`config.mk`:
```
export PLATFORM = asap7
export DESIGN_NAME = ace_keyboard_flat
export DESIGN_NICKNAME = d
export VERILOG_FILES = /design/src/rtl/ace_keyboard_if.sv /design/src/rtl/ace_keyboard.sv /design/src/flat_wrapper.sv
export SDC_FILE = /design/constraint.sdc
export NUM_CORES = 1
export LEC_CHECK = 0
export BUFFER_PORTS_ARGS = -buffer_cell BUFx2_ASAP7_75t_R
export CAP_MARGIN = 5
export CORE_MARGIN = 1
export CORE_UTILIZATION = 60
export CORNER = BC
export CTS_BUF_LIST = BUFx4_ASAP7_75t_R
export DETAILED_ROUTE_END_ITERATION = 10
export PLACE_DENSITY = 0.8
export RECOVER_POWER = 25
export SYNTH_ARGS = -nofsm -noshare
export SYNTH_HDL_FRONTEND = slang
export SYNTH_SLANG_ARGS = --single-unit
```
`constraint.sdc`:
```
# times in ps, capacitances in fF
create_clock -name clkcpu -period 360 [get_ports clkcpu]
set_clock_uncertainty 15 [all_clocks]
set_input_delay 72 -clock clkcpu [delete_from_list [all_inputs] [get_ports clkcpu]]
set_output_delay 72 -clock clkcpu [all_outputs]
set_load 0.5 [all_outputs]
```
`src/rtl/ace_keyboard_if.sv`:
```
// PS/2 event and CPU keyboard-port bundle for ace_keyboard.
// Master drives key events and row select; slave returns columns/reset.
interface ace_keyboard_if;
  logic [10:0] ps2_key;
  logic [7:0]  kbd_rows;
  logic [4:0]  kbd_columns;
  logic        kbd_reset;

  modport master (
    output ps2_key,
    output kbd_rows,
    input  kbd_columns,
    input  kbd_reset
  );

  modport slave (
    input  ps2_key,
    input  kbd_rows,
    output kbd_columns,
    output kbd_reset
  );
endinterface

```
`src/rtl/ace_keyboard.sv`:
```
// PS/2 set-2 events to Jupiter Ace 8x5 keyboard matrix,
// plus Ctrl+Alt+Del stretched active-low reset request.
module ace_keyboard #(
  parameter logic [7:0] RESET_STRETCH = 8'd255
) (
  input  logic          clkcpu,
  input  logic          reset,
  ace_keyboard_if.slave bus
);

  // Returns {hit, row, col}; octal literal digits are row,col.
  function automatic logic [6:0] map_plain(
    input logic [7:0] sc
  );
    logic [6:0] r;
    r = {1'b1, 6'o00};
    unique case (sc)
      8'h12, 8'h59: r[5:0] = 6'o00;
      8'h14: r[5:0] = 6'o01;
      8'h1A: r[5:0] = 6'o02;
      8'h22: r[5:0] = 6'o03;
      8'h21: r[5:0] = 6'o04;
      8'h1C: r[5:0] = 6'o10;
      8'h1B: r[5:0] = 6'o11;
      8'h23: r[5:0] = 6'o12;
      8'h2B: r[5:0] = 6'o13;
      8'h34: r[5:0] = 6'o14;
      8'h15: r[5:0] = 6'o20;
      8'h1D: r[5:0] = 6'o21;
      8'h24: r[5:0] = 6'o22;
      8'h2D: r[5:0] = 6'o23;
      8'h2C: r[5:0] = 6'o24;
      8'h16: r[5:0] = 6'o30;
      8'h1E: r[5:0] = 6'o31;
      8'h26: r[5:0] = 6'o32;
      8'h25: r[5:0] = 6'o33;
      8'h2E: r[5:0] = 6'o34;
      8'h45: r[5:0] = 6'o40;
      8'h46: r[5:0] = 6'o41;
      8'h3E: r[5:0] = 6'o42;
      8'h3D: r[5:0] = 6'o43;
      8'h36: r[5:0] = 6'o44;
      8'h4D: r[5:0] = 6'o50;
      8'h44: r[5:0] = 6'o51;
      8'h43: r[5:0] = 6'o52;
      8'h3C: r[5:0] = 6'o53;
      8'h35: r[5:0] = 6'o54;
      8'h5A: r[5:0] = 6'o60;
      8'h4B: r[5:0] = 6'o61;
      8'h42: r[5:0] = 6'o62;
      8'h3B: r[5:0] = 6'o63;
      8'h33: r[5:0] = 6'o64;
      8'h29: r[5:0] = 6'o70;
      8'h3A: r[5:0] = 6'o71;
      8'h31: r[5:0] = 6'o72;
      8'h32: r[5:0] = 6'o73;
      8'h2A: r[5:0] = 6'o74;
      default: r = 7'd0;
    endcase
    return r;
  endfunction

  logic        armed_q, tgl_q, evt_q;
  logic [9:0]  key_q;
  logic [7:0][4:0] m_q, m_d;
  logic        bs_q, lf_q, dn_q, up_q, rt_q;
  logic        bs_d, lf_d, dn_d, up_d, rt_d;
  logic        ctrl_q, alt_q, del_q;
  logic        ctrl_d, alt_d, del_d;
  logic [7:0]  cnt_q, cnt_d;
  logic [4:0]  cols_q, cols_d;
  logic        krst_q, krst_d;

  logic        mk, ext, hit, combo;
  logic [7:0]  sc;
  logic [5:0]  rc;
  logic [7:0][4:0] eff;
  logic [4:0]  sel;

  assign mk  = key_q[9];
  assign ext = key_q[8];
  assign sc  = key_q[7:0];

  always_comb begin
    m_d    = m_q;
    bs_d   = bs_q;
    lf_d   = lf_q;
    dn_d   = dn_q;
    up_d   = up_q;
    rt_d   = rt_q;
    ctrl_d = ctrl_q;
    alt_d  = alt_q;
    del_d  = del_q;
    hit    = 1'b0;
    rc     = 6'o00;
    if (evt_q) begin
      if (!ext) begin
        {hit, rc} = map_plain(sc);
        if (sc == 8'h66) bs_d = mk;
      end else begin
        unique case (sc)
          8'h14: {hit, rc} = {1'b1, 6'o01};
          8'h5A: {hit, rc} = {1'b1, 6'o60};
          8'h6B: lf_d  = mk;
          8'h72: dn_d  = mk;
          8'h75: up_d  = mk;
          8'h74: rt_d  = mk;
          8'h71: del_d = mk;
          default: hit = 1'b0;
        endcase
      end
      if (sc == 8'h14) ctrl_d = mk;
      if (sc == 8'h11) alt_d  = mk;
      if (hit) m_d[rc[5:3]][rc[2:0]] = mk;
    end
  end

  // Composites add SHIFT and their target without touching physical bits.
  always_comb begin
    eff       = m_q;
    eff[0][0] = m_q[0][0] | bs_q | lf_q | dn_q | up_q | rt_q;
    eff[4][0] = m_q[4][0] | bs_q;
    eff[3][4] = m_q[3][4] | lf_q;
    eff[4][4] = m_q[4][4] | dn_q;
    eff[4][3] = m_q[4][3] | up_q;
    eff[4][2] = m_q[4][2] | rt_q;
  end

  always_comb begin
    sel = 5'd0;
    for (int r = 0; r < 8; r++) begin
      if (!bus.kbd_rows[r]) sel = sel | eff[r];
    end
    cols_d = ~sel;
  end

  assign combo  = ctrl_q & alt_q & del_q;
  assign cnt_d  = combo ? RESET_STRETCH :
                  (cnt_q != 8'd0) ? cnt_q - 8'd1 : 8'd0;
  assign krst_d = ~(combo | (cnt_q != 8'd0));

  // First edge after reset only adopts the current toggle.
  always_ff @(posedge clkcpu or posedge reset) begin
    if (reset) begin
      armed_q <= 1'b0;
      tgl_q   <= 1'b0;
      evt_q   <= 1'b0;
      key_q   <= 10'd0;
      m_q     <= '0;
      bs_q    <= 1'b0;
      lf_q    <= 1'b0;
      dn_q    <= 1'b0;
      up_q    <= 1'b0;
      rt_q    <= 1'b0;
      ctrl_q  <= 1'b0;
      alt_q   <= 1'b0;
      del_q   <= 1'b0;
      cnt_q   <= 8'd0;
      cols_q  <= 5'b11111;
      krst_q  <= 1'b1;
    end else begin
      armed_q <= 1'b1;
      tgl_q   <= bus.ps2_key[10];
      evt_q   <= armed_q & (bus.ps2_key[10] ^ tgl_q);
      key_q   <= bus.ps2_key[9:0];
      m_q     <= m_d;
      bs_q    <= bs_d;
      lf_q    <= lf_d;
      dn_q    <= dn_d;
      up_q    <= up_d;
      rt_q    <= rt_d;
      ctrl_q  <= ctrl_d;
      alt_q   <= alt_d;
      del_q   <= del_d;
      cnt_q   <= cnt_d;
      cols_q  <= cols_d;
      krst_q  <= krst_d;
    end
  end

  assign bus.kbd_columns = cols_q;
  assign bus.kbd_reset   = krst_q;

endmodule
```
`src/flat_wrapper.sv`:
```
// flat-port wrapper written by rule: the top's interface ports become plain ports
module ace_keyboard_flat 
#(
  parameter logic [7:0] RESET_STRETCH = 8'd255
)
  (clkcpu, reset, bus_ps2_key, bus_kbd_rows, bus_kbd_columns, bus_kbd_reset);
  ace_keyboard_if bus_i ();
  input  logic clkcpu;
  input  logic reset;
  input wire logic [$bits(bus_i.ps2_key)-1:0] bus_ps2_key;
  input wire logic [$bits(bus_i.kbd_rows)-1:0] bus_kbd_rows;
  output wire logic [$bits(bus_i.kbd_columns)-1:0] bus_kbd_columns;
  output wire logic [$bits(bus_i.kbd_reset)-1:0] bus_kbd_reset;
  assign bus_i.ps2_key = bus_ps2_key;
  assign bus_i.kbd_rows = bus_kbd_rows;
  assign bus_kbd_columns = bus_i.kbd_columns;
  assign bus_kbd_reset = bus_i.kbd_reset;
  ace_keyboard #(.RESET_STRETCH(RESET_STRETCH)) u_core (.clkcpu(clkcpu), .reset(reset), .bus(bus_i));
endmodule
```
==> impl_metrics.prom, run 1 <==
# TYPE chip_impl_metric gauge
chip_impl_info{name="status",value="completed"} 1
chip_impl_metric{name="setup_tns_final",unit="ps"} 0
chip_impl_metric{name="globalRouteOverflowTotal",unit=""} 0
chip_impl_metric{name="async_reset_ff_share",unit="%"} 100.0
chip_impl_metric{name="finish.instance_area",unit="um2"} 78.63
chip_impl_metric{name="pin_count_of_the_biggest_net_entering_global_routing",unit=""} 37
chip_impl_metric{name="dieWidth",unit="um"} 12.94
chip_impl_metric{name="worst-path-max-fanout",unit=""} 12
chip_impl_info{name="tritoncts_clock_tree",value="built"} 1
chip_impl_metric{name="fin_crit_sh",unit="%"} 94.10
chip_impl_metric{name="die_height",unit="um"} 12.94
chip_impl_metric{name="sequentialPowerShare",unit="%"} 43.1
chip_impl_metric{name="leakagePower",unit="uW"} 0.04213
chip_impl_metric{name="postCtsSetupRepairBufs",unit=""} 0
chip_impl_metric{name="actual_slew_at_the_worst_max_slew_pin",unit="ps"} 243.2
chip_impl_metric{name="power.switching",unit="uW"} 221.1
chip_impl_metric{name="clock_sinks",unit=""} 74
chip_impl_metric{name="postSynthAreaPerCell",unit="um2"} 0.1452
chip_impl_metric{name="post-route-drc-count",unit=""} 0
chip_impl_metric{name="syn2layout_area_growth",unit="%"} 9.592
chip_impl_metric{name="dp_hpwl",unit="mm"} 1.078
chip_impl_info{name="critical_path.top_delay_family",value="simple AND/OR/NAND/NOR gates"} 1
chip_impl_metric{name="post_synth_instance_area",unit="um2"} 71.75
chip_impl_metric{name="critical_path_arrival",unit="ps"} 359
chip_impl_metric{name="multi_input_comb_area",unit="um2"} 39.13
chip_impl_metric{name="yosysWarnings",unit=""} 1
chip_impl_info{name="critPathKind",value="flop to flop"} 1
chip_impl_metric{name="groute.usage.overall",unit="%"} 10.89
chip_impl_info{name="min-delay-path-class",value="input pin to flop"} 1
chip_impl_metric{name="pwr-share-comb",unit="%"} 26.6
chip_impl_metric{name="port_buffers",unit=""} 26
chip_impl_metric{name="initial_cell_density_of_the_core",unit="%"} 60.90
chip_impl_info{name="cts_root_buf",value="BUFx4_ASAP7_75t_R"} 1
chip_impl_metric{name="synth_top_cell_area_share",unit="%"} 39.10
chip_impl_info{name="synth.area.top_cells",value="DFFASRHQNx1_ASAP7_75t_R 39%, OAI21x1_ASAP7_75t_R 6.2%, AND2x2_ASAP7_75t_R 5.2%"} 1
chip_impl_metric{name="netlist_instances",unit=""} 494
chip_impl_metric{name="power.clock.fraction",unit="%"} 30.3
chip_impl_info{name="synth_top_area_cell",value="DFFASRHQNx1_ASAP7_75t_R"} 1
chip_impl_metric{name="buffers_inverters_on_critical_path",unit=""} 1
chip_impl_metric{name="ys_seq_area_share",unit="%"} 39.10
chip_impl_metric{name="core-area",unit="um2"} 117.8
chip_impl_info{name="setup.worst_path.end_class",value="flop"} 1
chip_impl_metric{name="synth-seq-cells",unit=""} 74
chip_impl_metric{name="grt_pass1_vias",unit=""} 4705
chip_impl_metric{name="slowest_delay",unit="ps"} 64
chip_impl_metric{name="std_cell_rows",unit=""} 40
chip_impl_metric{name="dr.pass1.iters",unit=""} 3
chip_impl_metric{name="layout.cells.non_filler",unit=""} 670
chip_impl_metric{name="drt_iter0_drc",unit=""} 176
chip_impl_metric{name="worst_case_clock_buffer_depth",unit=""} 2
chip_impl_info{name="synth_flop_cell",value="DFFASRHQNx1_ASAP7_75t_R"} 1
chip_impl_metric{name="cts-htree-levels",unit=""} 3
chip_impl_metric{name="final-max-slew-violation-count",unit=""} 0
chip_impl_metric{name="detail-route-antenna-nets",unit=""} 0
chip_impl_metric{name="power.density_cell_area",unit="nW/um2"} 7971
chip_impl_metric{name="worst_ir_drop_vdd",unit="uV"} 6255
chip_impl_metric{name="max_slew_margin",unit="%"} 24.01
chip_impl_metric{name="netSwitchingFraction",unit="%"} 35.27
chip_impl_metric{name="power.internal",unit="uW"} 405.6
chip_impl_info{name="crit_path_cell_trace",value="INVx2 > AND4x1 > OR2x2 > AO32x2 > OR4x1 > OR3x1 > OAI21x1 > AND2x4"} 1
chip_impl_metric{name="route.final.wire_length",unit="mm"} 1.437
chip_impl_metric{name="detailed_place.area",unit="um2"} 77.16
chip_impl_info{name="startpoint_type",value="flop"} 1
chip_impl_metric{name="route.detailed.wl_per_inst",unit="um"} 2.145
chip_impl_metric{name="boundaryPins",unit=""} 27
chip_impl_metric{name="post_drt_via_cell_ratio",unit=""} 7.791
chip_impl_metric{name="first_pass_grt_wire_length",unit="mm"} 2.322
chip_impl_metric{name="hold_buffers",unit=""} 0
chip_impl_metric{name="layout.filler_cells",unit=""} 635
chip_impl_metric{name="gpl.final_weighted_congestion",unit=""} 0.6001
chip_impl_metric{name="layout.nets",unit=""} 606
chip_impl_metric{name="maxClockFrequency",unit="GHz"} 2.952
chip_impl_info{name="grt_setup_unrepaired",value="false"} 1
chip_impl_metric{name="num_antenna_cells",unit=""} 0
chip_impl_metric{name="tmin_final",unit="ps"} 338.8
chip_impl_metric{name="report.final.setup_viol",unit=""} 0
chip_impl_metric{name="floorplan.die_area",unit="um2"} 167.3
chip_impl_metric{name="clk_transition_reported_paths",unit="ps"} 18
chip_impl_metric{name="post_cts_resized",unit=""} 0
chip_impl_metric{name="cap_viol_max_count",unit=""} 0
chip_impl_metric{name="timing.final.hold_violations",unit=""} 0
chip_impl_metric{name="final_layout_size_suffix_gt1_share",unit="%"} 29.66
chip_impl_metric{name="worst-endpoint-required",unit="ps"} 380
chip_impl_metric{name="ff_latch_area",unit="um2"} 28.05
chip_impl_metric{name="dp.cells",unit=""} 654
chip_impl_metric{name="cts_made_buffers",unit=""} 9
chip_impl_metric{name="routed_via_count",unit=""} 5220
chip_impl_metric{name="number_of_unique_standard_cell_types_used_by_synthesis",unit=""} 44
chip_impl_metric{name="worst_skew_pair.late_latency",unit="ps"} 48
chip_impl_info{name="crit_slowest_cell",value="DFFASRHQNx1_ASAP7_75t_R"} 1
-- cells in the final DEF, fill, tap and decap left out, types with 4 or more instances in the layout --
| cell | count |
|---|---|
| AOI21x1_ASAP7_75t_R | 15 |
| NOR2x1_ASAP7_75t_R | 9 |
| AND3x1_ASAP7_75t_R | 38 |
| BUFx3_ASAP7_75t_R | 14 |
| NAND3x1_ASAP7_75t_R | 12 |
| OA21x2_ASAP7_75t_R | 15 |
| AOI22x1_ASAP7_75t_R | 4 |
| OR3x1_ASAP7_75t_R | 43 |
| BUFx2_ASAP7_75t_R | 26 |
| BUFx4_ASAP7_75t_R | 11 |
| DFFASRHQNx1_ASAP7_75t_R | 74 |
| INVx2_ASAP7_75t_R | 6 |
| AND4x1_ASAP7_75t_R | 25 |
| AO32x1_ASAP7_75t_R | 5 |
| AO221x1_ASAP7_75t_R | 4 |
| TIEHIx1_ASAP7_75t_R | 75 |
| AND2x2_ASAP7_75t_R | 43 |
| OA211x2_ASAP7_75t_R | 9 |
| OR2x2_ASAP7_75t_R | 6 |
| OA22x2_ASAP7_75t_R | 12 |
| NAND2x1_ASAP7_75t_R | 12 |
| AND2x4_ASAP7_75t_R | 8 |
| NOR3x1_ASAP7_75t_R | 4 |
| OR4x1_ASAP7_75t_R | 9 |
| AO21x1_ASAP7_75t_R | 20 |
| INVx1_ASAP7_75t_R | 19 |
| OAI21x1_ASAP7_75t_R | 38 |
-- layout make-up --
class                           count  area share, %
Clock inverter                      5         0.4636
Timing Repair Buffer               41          4.154
Tie cell                           75          4.172
Inverter                           23          1.372
Clock buffer                       11          1.428
Sequential cell                    74          35.68
Multi-Input combinational cell    361          49.77
Tap cell                           80          2.967
-- cells by family after synthesis --
kind of cell,after synthesis,share of synthesized area (%)
and+or+nand+nor,217,29.71
AOI/OAI and AO/OA,138,23.49
DFF,74,39.10
buffers and inverters,58,6.300
xor gates and xnor gates,6,1.341
other,1,0.06096
-- cell usage after synthesis, types with 5 or more instances --
cell,n
NAND2x1_ASAP7_75t_R,12
AOI21x1_ASAP7_75t_R,15
OR3x1_ASAP7_75t_R,43
NOR2x1_ASAP7_75t_R,9
OA22x2_ASAP7_75t_R,12
BUFx6f_ASAP7_75t_R,9
AND3x1_ASAP7_75t_R,38
BUFx2_ASAP7_75t_R,16
AO21x1_ASAP7_75t_R,20
AND2x4_ASAP7_75t_R,8
BUFx3_ASAP7_75t_R,7
DFFASRHQNx1_ASAP7_75t_R,74
AND4x1_ASAP7_75t_R,25
AND2x2_ASAP7_75t_R,43
OR4x1_ASAP7_75t_R,9
OAI21x1_ASAP7_75t_R,38
INVx1_ASAP7_75t_R,19
OR2x2_ASAP7_75t_R,6
OA21x2_ASAP7_75t_R,15
OA211x2_ASAP7_75t_R,9
NAND3x1_ASAP7_75t_R,12
AO32x1_ASAP7_75t_R,5
-- registers in the layout, summed over array words and instances, names as in the netlist --
name and cells:
u_core.bus.kbd_reset 1, u_core.key_q 10, u_core.m_q 6, u_core.evt_q 1, u_core.ctrl_q 1, u_core.lf_q 1
u_core.rt_q 1, u_core.armed_q 1, u_core.up_q 1, u_core.bus.kbd_columns 5, u_core.dn_q 1, u_core.eff 33
u_core.bs_q 1, u_core.alt_q 1, u_core.tgl_q 1, u_core.del_q 1, u_core.cnt_q 8
-- metal layers --
metal	up-vias	track usage, %	wire, um
M6	0	0	0
M7	-	0	0
M2	2895	26.06	497
M5	0	2.957	37
M3	365	21.63	717
M1	1925	-	-
M4	35	2.838	184
-- final timing paths --
check / start / to / slack, ps / cells past startpoint
worst max register to register: u_core.key_q[0]$_DFF_PP0_ / u_core.eff[16]$_DFFE_PP0P_ / 21 / 8
max in group asynchronous: reset / u_core.m_q[24]$_DFFE_PP0P_ / 170 / 3
worst min register to register: u_core.armed_q$_DFF_PP0_ / u_core.evt_q$_DFF_PP0_ / 20 / 1
min in group asynchronous: reset / u_core.m_q[20]$_DFFE_PP0P_ / 67 / 2
worst min-delay path: bus_ps2_key[4] / u_core.key_q[4]$_DFF_PP0_ / 7 / 1
worst max-delay path: u_core.key_q[0]$_DFF_PP0_ / u_core.eff[16]$_DFFE_PP0P_ / 21 / 8
-- metrics by stage --
| stage | util (%) | hold WS, ps | total power, uW | worst slack [ps] |
|---|---|---|---|---|
| after detailed placement | 65.50 | 21.21 | 441.7 | 28.92 |
| after floorplan | - | 20.32 | 419.8 | 61.29 |
| final | 66.75 | 6.621 | 626.8 | 21.23 |
| after global routing | 66.75 | 3.253 | 649.0 | 12.62 |
| after global placement | 65.50 | 21.65 | 438.3 | 34.22 |
| after CTS | 66.76 | 5.554 | 628.3 | 26.09 |
-- power groups by stage --
stage                     sequential (uW)  clock [uW]  combinational (uW)
after CTS                             270         192                 166
after detailed placement              277           0                 165
after floorplan                       271           0                 148
after global placement                275           0                 163
final                                 270         190                 166
after global routing                  272         202                 175
Power figures use the tool's default switching activity.
==> run 2: changes to the inputs <==
--- a/config.mk
+++ b/config.mk
@@ -12,6 +12,7 @@
 export CORNER = BC
 export CTS_BUF_LIST = BUFx4_ASAP7_75t_R
 export DETAILED_ROUTE_END_ITERATION = 10
+export HOLD_SLACK_MARGIN = 12.0
 export PLACE_DENSITY = 0.8
 export RECOVER_POWER = 25
 export SYNTH_ARGS = -nofsm -noshare
==> run 2 against run 1 <==
Against the previous run:
- sequential power hardly changed
- fmax hardly changed
- global-route usage is 0.072 points higher
- worst hold slack better by 12 ps
- total power is 0.39% higher
- combinational power hardly changed
- critical path depth stayed put
- register-to-register slack hardly changed
- critical path type unchanged
- highest routed layer is now M6
==> impl_metrics.prom, run 2 (synthesized netlist as in run 1, its figures left out) <==
# TYPE chip_impl_metric gauge
chip_impl_info{name="status",value="completed"} 1
chip_impl_metric{name="worst_ir_drop_vdd",unit="uV"} 6265
chip_impl_metric{name="cap_viol_max_count",unit=""} 0
chip_impl_metric{name="groute.usage.overall",unit="%"} 10.96
chip_impl_metric{name="die_height",unit="um"} 12.94
chip_impl_metric{name="pin_count_of_the_biggest_net_entering_global_routing",unit=""} 37
chip_impl_metric{name="detail-route-antenna-nets",unit=""} 0
chip_impl_metric{name="min_delay_path_depth",unit=""} 2
chip_impl_metric{name="cts-htree-levels",unit=""} 3
chip_impl_metric{name="worst_case_clock_buffer_depth",unit=""} 2
chip_impl_metric{name="timing.final.hold_violations",unit=""} 0
chip_impl_metric{name="initial_cell_density_of_the_core",unit="%"} 60.90
chip_impl_metric{name="route.final.wire_length",unit="mm"} 1.449
chip_impl_metric{name="report.final.setup_viol",unit=""} 0
chip_impl_metric{name="routed_via_count",unit=""} 5259
chip_impl_metric{name="critical_path_arrival",unit="ps"} 358
chip_impl_info{name="critPathLaunch",value="u_core.key_q[0]$_DFF_PP0_"} 1
chip_impl_metric{name="drt_iter0_drc",unit=""} 190
chip_impl_metric{name="std_cell_rows",unit=""} 40
chip_impl_metric{name="leakagePower",unit="uW"} 0.04261
chip_impl_metric{name="post_cts_resized",unit=""} 0
chip_impl_metric{name="finish.instance_area",unit="um2"} 79.43
chip_impl_metric{name="postCtsSetupRepairBufs",unit=""} 0
chip_impl_metric{name="setup_tns_final",unit="ps"} 0
chip_impl_info{name="worst_r2r_startpoint",value="u_core.key_q[0]$_DFF_PP0_"} 1
chip_impl_info{name="layout_commonest_cell",value="TIEHIx1_ASAP7_75t_R"} 1
chip_impl_info{name="tritoncts_clock_tree",value="built"} 1
chip_impl_metric{name="maxClockFrequency",unit="GHz"} 2.951
chip_impl_metric{name="syn2layout_area_growth",unit="%"} 10.71
chip_impl_info{name="setup.worst_path.end_class",value="flop"} 1
chip_impl_metric{name="floorplan.die_area",unit="um2"} 167.3
chip_impl_metric{name="worst_skew_pair.late_latency",unit="ps"} 47
chip_impl_metric{name="num_antenna_cells",unit=""} 0
chip_impl_metric{name="gpl.final_weighted_congestion",unit=""} 0.6001
chip_impl_info{name="critPathKind",value="flop to flop"} 1
chip_impl_info{name="mostFrequentLayoutCells",value="75 x TIEHIx1_ASAP7_75t_R, 74 x DFFASRHQNx1_ASAP7_75t_R, 43 x OR3x1_ASAP7_75t_R, 43 x AND2x2_ASAP7_75t_R"} 1
chip_impl_metric{name="max_ffs_per_register",unit=""} 33
chip_impl_metric{name="boundaryPins",unit=""} 27
chip_impl_metric{name="worst-path-max-fanout",unit=""} 12
chip_impl_info{name="timing.hold.worst.start",value="bus_ps2_key[4]"} 1
chip_impl_metric{name="final-max-slew-violation-count",unit=""} 0
chip_impl_metric{name="port_buffers",unit=""} 26
chip_impl_metric{name="cts_made_buffers",unit=""} 9
chip_impl_info{name="grt_setup_unrepaired",value="false"} 1
chip_impl_metric{name="tmin_final",unit="ps"} 338.8
chip_impl_metric{name="dp_hpwl",unit="mm"} 1.078
chip_impl_metric{name="final_layout_size_suffix_gt1_share",unit="%"} 30.95
chip_impl_metric{name="worst_r2r_path_depth",unit=""} 8
chip_impl_info{name="min-delay-path-class",value="input pin to flop"} 1
chip_impl_metric{name="detailed_place.area",unit="um2"} 77.16
chip_impl_metric{name="dr.pass1.iters",unit=""} 4
chip_impl_metric{name="clk_transition_reported_paths",unit="ps"} 18
chip_impl_metric{name="globalRouteOverflowTotal",unit=""} 0
chip_impl_metric{name="actual_slew_at_the_worst_max_slew_pin",unit="ps"} 245.1
chip_impl_metric{name="dieWidth",unit="um"} 12.94
chip_impl_metric{name="fin_ws",unit="ps"} 21.15
chip_impl_metric{name="pre_cts_ws",unit="ps"} 28.92
chip_impl_metric{name="max_slew_margin",unit="%"} 23.40
chip_impl_metric{name="layout.nets",unit=""} 617
chip_impl_metric{name="grt_pass1_vias",unit=""} 4736
chip_impl_metric{name="post_drt_via_cell_ratio",unit=""} 7.722
chip_impl_metric{name="worst-endpoint-required",unit="ps"} 379
chip_impl_metric{name="fin_crit_sh",unit="%"} 94.12
chip_impl_metric{name="route.detailed.wl_per_inst",unit="um"} 2.128
chip_impl_metric{name="power.density_cell_area",unit="nW/um2"} 7921
chip_impl_metric{name="post-route-drc-count",unit=""} 0
chip_impl_metric{name="clock_sinks",unit=""} 74
chip_impl_info{name="cts_root_buf",value="BUFx4_ASAP7_75t_R"} 1
chip_impl_metric{name="core-area",unit="um2"} 117.8
chip_impl_metric{name="first_pass_grt_wire_length",unit="mm"} 2.338
chip_impl_info{name="startpoint_type",value="flop"} 1
==> run 2: cell count changes in the layout (fill, tap and decap cells not counted), sizes merged <==
cell	previous run	this run
BUF	52	63
==> run 2: through the flow <==
| step | hold slack [ps] | util [%] | total power, uW | cells |
|---|---|---|---|---|
| 2_1_floorplan | 20.32 | - | 419.8 | 568 |
| 3_3_place_gp | 21.65 | 65.50 | 438.3 | 654 |
| 3_5_place_dp | 21.21 | 65.50 | 441.7 | 654 |
| 4_1_cts | 17.32 | 67.44 | 630.9 | 681 |
| 5_1_grt | 15.17 | 67.43 | 651.7 | 681 |
| 6_report | 18.32 | 67.43 | 629.2 | 681 |
==> run 2: worst max-delay path: stages, from the launching register on <==
cell and delay (ps):
DFFASRHQNx1_ASAP7_75t_R 64, INVx2_ASAP7_75t_R 25, AND4x1_ASAP7_75t_R 29, OR2x2_ASAP7_75t_R 23, AO32x2_ASAP7_75t_R 32, OR4x1_ASAP7_75t_R 50, OR3x1_ASAP7_75t_R 49, OAI21x1_ASAP7_75t_R 16
AND2x4_ASAP7_75t_R 18
==> run 2: power by group <==
part / total [uW] / switching (uW) / leakage [uW] / internal (uW)
clock network: 190 / 111 / 0.00108 / 79.2
registers: 270 / 26.5 / 0.00790 / 244
logic: 169 / 84.6 / 0.0336 / 84.5
total: 629 / 222 / 0.0426 / 408
==> run 2: worst paths after layout <==
path	end	slack, ps
min in group asynchronous	u_core.m_q[20]$_DFFE_PP0P_	67
setup / recovery	u_core.eff[11]$_DFFE_PP0P_	21
setup reg to reg	u_core.eff[11]$_DFFE_PP0P_	21
max in group asynchronous	u_core.m_q[24]$_DFFE_PP0P_	170
hold / removal	u_core.key_q[4]$_DFF_PP0_	18
hold reg to reg	u_core.evt_q$_DFF_PP0_	20
==> run 2: layout make-up <==
class	count	area, um2
clock buffer	11	1.123
multi-input combinational	361	39.13
sequential	74	28.05
clock inverter	5	0.3645
timing repair buffer	52	4.068
fill	631	38.37
tie	75	3.281
tap	80	2.333
inverter	23	1.079
==> run 2: layer usage <==
metal	global-route usage (%)	wire length, um
M5	2.907	37
M6	0	1
M7	0	0
M3	21.94	735
M4	2.862	177
M2	26.08	496
==> run 2: repair_timing <==
action | 4_1_cts | 5_1_grt
endpoints found under the hold margin | 11 | 0
hold buffers | 11 | 0
endpoints found under the setup margin | 0 | 0
==> run 3: changes to the inputs <==
--- a/config.mk
+++ b/config.mk
@@ -15,6 +15,7 @@
 export HOLD_SLACK_MARGIN = 12.0
 export PLACE_DENSITY = 0.8
 export RECOVER_POWER = 25
+export REMOVE_ABC_BUFFERS = 1
 export SYNTH_ARGS = -nofsm -noshare
 export SYNTH_HDL_FRONTEND = slang
 export SYNTH_SLANG_ARGS = --single-unit
==> run 3 against run 2 <==
Against the previous run:
- core utilization rose by 0.27 points
- flip-flop and latch count did not move
- setup slack got worse by 4.4 ps
- critical path depth did not move
- worst hold slack got worse by 0.32 ps
- cell area rose by 0.40%
- critical path type unchanged
- critical endpoint is now u_core.eff[13]$_DFFE_PP0P_
- highest routed layer is now M5
==> impl_metrics.prom, run 3 (synthesized netlist as in run 1, its figures left out) <==
# TYPE chip_impl_metric gauge
chip_impl_metric{name="route.final.wire_length",unit="mm"} 1.475
chip_impl_metric{name="dieWidth",unit="um"} 12.94
chip_impl_metric{name="ff_latch_area",unit="um2"} 28.05
chip_impl_metric{name="boundaryPins",unit=""} 27
chip_impl_info{name="setup.worst_path.end_class",value="flop"} 1
chip_impl_metric{name="layout.nets",unit=""} 619
chip_impl_info{name="tritoncts_clock_tree",value="built"} 1
chip_impl_metric{name="layout.filler_cells",unit=""} 597
chip_impl_metric{name="initial_cell_density_of_the_core",unit="%"} 60.90
chip_impl_info{name="cts_root_buf",value="BUFx4_ASAP7_75t_R"} 1
chip_impl_metric{name="post-route-drc-count",unit=""} 0
chip_impl_metric{name="grt_pass1_vias",unit=""} 4676
chip_impl_metric{name="pin_count_of_the_biggest_net_entering_global_routing",unit=""} 45
chip_impl_metric{name="cap_viol_max_count",unit=""} 0
chip_impl_metric{name="gpl.final_weighted_congestion",unit=""} 0.5934
chip_impl_info{name="critPathKind",value="flop to flop"} 1
chip_impl_metric{name="post_drt_via_cell_ratio",unit=""} 7.833
chip_impl_metric{name="cts-htree-levels",unit=""} 3
chip_impl_metric{name="dp_hpwl",unit="mm"} 1.105
chip_impl_metric{name="final-max-slew-violation-count",unit=""} 0
chip_impl_metric{name="num_antenna_cells",unit=""} 0
chip_impl_metric{name="groute.usage.overall",unit="%"} 11.13
chip_impl_metric{name="detail-route-antenna-nets",unit=""} 0
chip_impl_info{name="critical_path.top_delay_family",value="simple AND/OR/NAND/NOR gates"} 1
chip_impl_metric{name="multi_input_comb_area",unit="um2"} 39.13
chip_impl_metric{name="clk_transition_reported_paths",unit="ps"} 19
chip_impl_metric{name="power.density_cell_area",unit="nW/um2"} 7867
chip_impl_metric{name="std_cell_rows",unit=""} 40
chip_impl_info{name="layout_commonest_cell",value="TIEHIx1_ASAP7_75t_R"} 1
chip_impl_metric{name="first_pass_grt_wire_length",unit="mm"} 2.384
chip_impl_metric{name="syn2layout_area_growth",unit="%"} 11.16
chip_impl_metric{name="core-area",unit="um2"} 117.8
chip_impl_info{name="status",value="completed"} 1
chip_impl_metric{name="critical_path_arrival",unit="ps"} 372
chip_impl_metric{name="max_slew_margin",unit="%"} 35.83
chip_impl_info{name="mostFrequentLayoutCells",value="75 x TIEHIx1_ASAP7_75t_R, 74 x DFFASRHQNx1_ASAP7_75t_R, 43 x OR3x1_ASAP7_75t_R, 43 x AND2x2_ASAP7_75t_R"} 1
chip_impl_info{name="min-delay-path-class",value="input pin to flop"} 1
chip_impl_info{name="startpoint_type",value="flop"} 1
chip_impl_metric{name="dr.pass1.iters",unit=""} 4
chip_impl_metric{name="route.detailed.wl_per_inst",unit="um"} 2.163
chip_impl_metric{name="worst-endpoint-required",unit="ps"} 389
chip_impl_metric{name="globalRouteOverflowTotal",unit=""} 0
chip_impl_info{name="crit_path_cell_trace",value="INVx1 > AND2x2 > AO32x1 > OR4x1 > OR3x1 > OR3x1 > OR3x1 > AND2x4"} 1
chip_impl_metric{name="max_ffs_per_register",unit=""} 33
chip_impl_metric{name="slowest_delay",unit="ps"} 62
chip_impl_metric{name="worst_ir_drop_vdd",unit="uV"} 7559
chip_impl_metric{name="min_delay_path_depth",unit=""} 2
chip_impl_metric{name="port_buffers",unit=""} 26
chip_impl_metric{name="worst-path-max-fanout",unit=""} 13
chip_impl_metric{name="utilization",unit="%"} 67.70
chip_impl_metric{name="cts_made_buffers",unit=""} 9
chip_impl_info{name="cp_common_cell",value="OR3x1_ASAP7_75t_R"} 1
chip_impl_metric{name="fin_ws",unit="ps"} 16.76
chip_impl_metric{name="worst_skew_pair.late_latency",unit="ps"} 47
chip_impl_metric{name="routed_via_count",unit=""} 5342
chip_impl_metric{name="floorplan.die_area",unit="um2"} 167.3
chip_impl_metric{name="drt_iter0_drc",unit=""} 131
chip_impl_metric{name="buffers_inverters_on_critical_path",unit=""} 1
chip_impl_metric{name="maxClockFrequency",unit="GHz"} 2.913
chip_impl_metric{name="pre_cts_ws",unit="ps"} 25.51
chip_impl_metric{name="final_layout_size_suffix_gt1_share",unit="%"} 31.06
chip_impl_metric{name="actual_slew_at_the_worst_max_slew_pin",unit="ps"} 205.4
chip_impl_info{name="grt_setup_unrepaired",value="false"} 1
chip_impl_metric{name="die_height",unit="um"} 12.94
chip_impl_metric{name="tmin_final",unit="ps"} 343.2
chip_impl_metric{name="fin_crit_sh",unit="%"} 95.35
chip_impl_metric{name="timing.final.hold_violations",unit=""} 0
chip_impl_metric{name="report.final.setup_viol",unit=""} 0
chip_impl_metric{name="worst_r2r_path_depth",unit=""} 8
chip_impl_metric{name="worst_case_clock_buffer_depth",unit=""} 2
chip_impl_info{name="crit_slowest_cell",value="DFFASRHQNx1_ASAP7_75t_R"} 1
chip_impl_metric{name="cell_depth_of_the_worst_setup_path",unit=""} 8
chip_impl_metric{name="clock_sinks",unit=""} 74
chip_impl_metric{name="leakagePower",unit="uW"} 0.04280
[run 3: cell types whose count changed in the layout (fill, tap and decap cells not counted)]
cell,delta
INVx3_ASAP7_75t_R,+2
BUFx4_ASAP7_75t_R,-2
BUFx3_ASAP7_75t_R,+2
INVx2_ASAP7_75t_R,-2
CKINVDCx5p33_ASAP7_75t_R,+1
[run 3: metal layers]
layer,wire length (um),up-vias,GRT usage (%)
M6,0,0,0
M5,26,0,2.509
M4,194,27,2.814
M7,0,-,0
M2,494,2977,27.12
M3,759,388,22.22
M1,-,1950,-
[run 3: timing repair]
item,4_1_cts,5_1_grt
hold buffers,11,0
gates resized for setup,0,0
endpoints found under the hold margin,11,0
setup buffers,0,0
[run 3: worst reg2reg max path, delay by kind of cell (launching register included)]
family | cells | stage delay [ps]
DFF | 1 | 62
AOI/OAI and AO/OA | 1 | 28
and+or+nand+nor | 6 | 197
buffers and inverters | 1 | 38
[run 3: final cells by class]
class	count	area share, %
Sequential cell	74	35.17
Tie cell	75	4.113
Multi-Input combinational cell	361	49.07
Tap cell	80	2.925
Clock buffer	9	1.152
Timing Repair Buffer	54	5.320
Clock inverter	6	0.8958
Inverter	23	1.353
[run 3: power breakdown]
group | internal (uW) | total [uW] | switching, uW
clock network | 70.2 | 188 | 118
logic | 84.7 | 170 | 85.0
registers | 244 | 270 | 26.0
total | 399 | 627 | 229
[run 3: metrics by stage]
step	cell area, um2	TNS (ps)	std cells	hold WS, ps	power [uW]
CTS	79.77	0	682	16.77	629.5
detailed placement	77.33	0	656	24.25	442.6
floorplan	71.54	-61.99	533	20.32	410.7
global placement	77.33	0	656	22.38	438.3
finish	79.75	0	682	18.00	627.4
global route	79.75	0	682	15.54	648.8
[run 3: path summary, 6_finish.rpt]
check / start / to / slack (ps)
worst max-delay path: u_core.key_q[2]$_DFF_PP0_ / u_core.eff[13]$_DFFE_PP0P_ / 17
worst min-delay path: bus_ps2_key[6] / u_core.key_q[6]$_DFF_PP0_ / 18
worst max register to register: u_core.key_q[2]$_DFF_PP0_ / u_core.eff[13]$_DFFE_PP0P_ / 17
worst min register to register: u_core.armed_q$_DFF_PP0_ / u_core.evt_q$_DFF_PP0_ / 23
max in group asynchronous: reset / u_core.eff[26]$_DFFE_PP0P_ / 159
min in group asynchronous: reset / u_core.m_q[24]$_DFFE_PP0P_ / 60
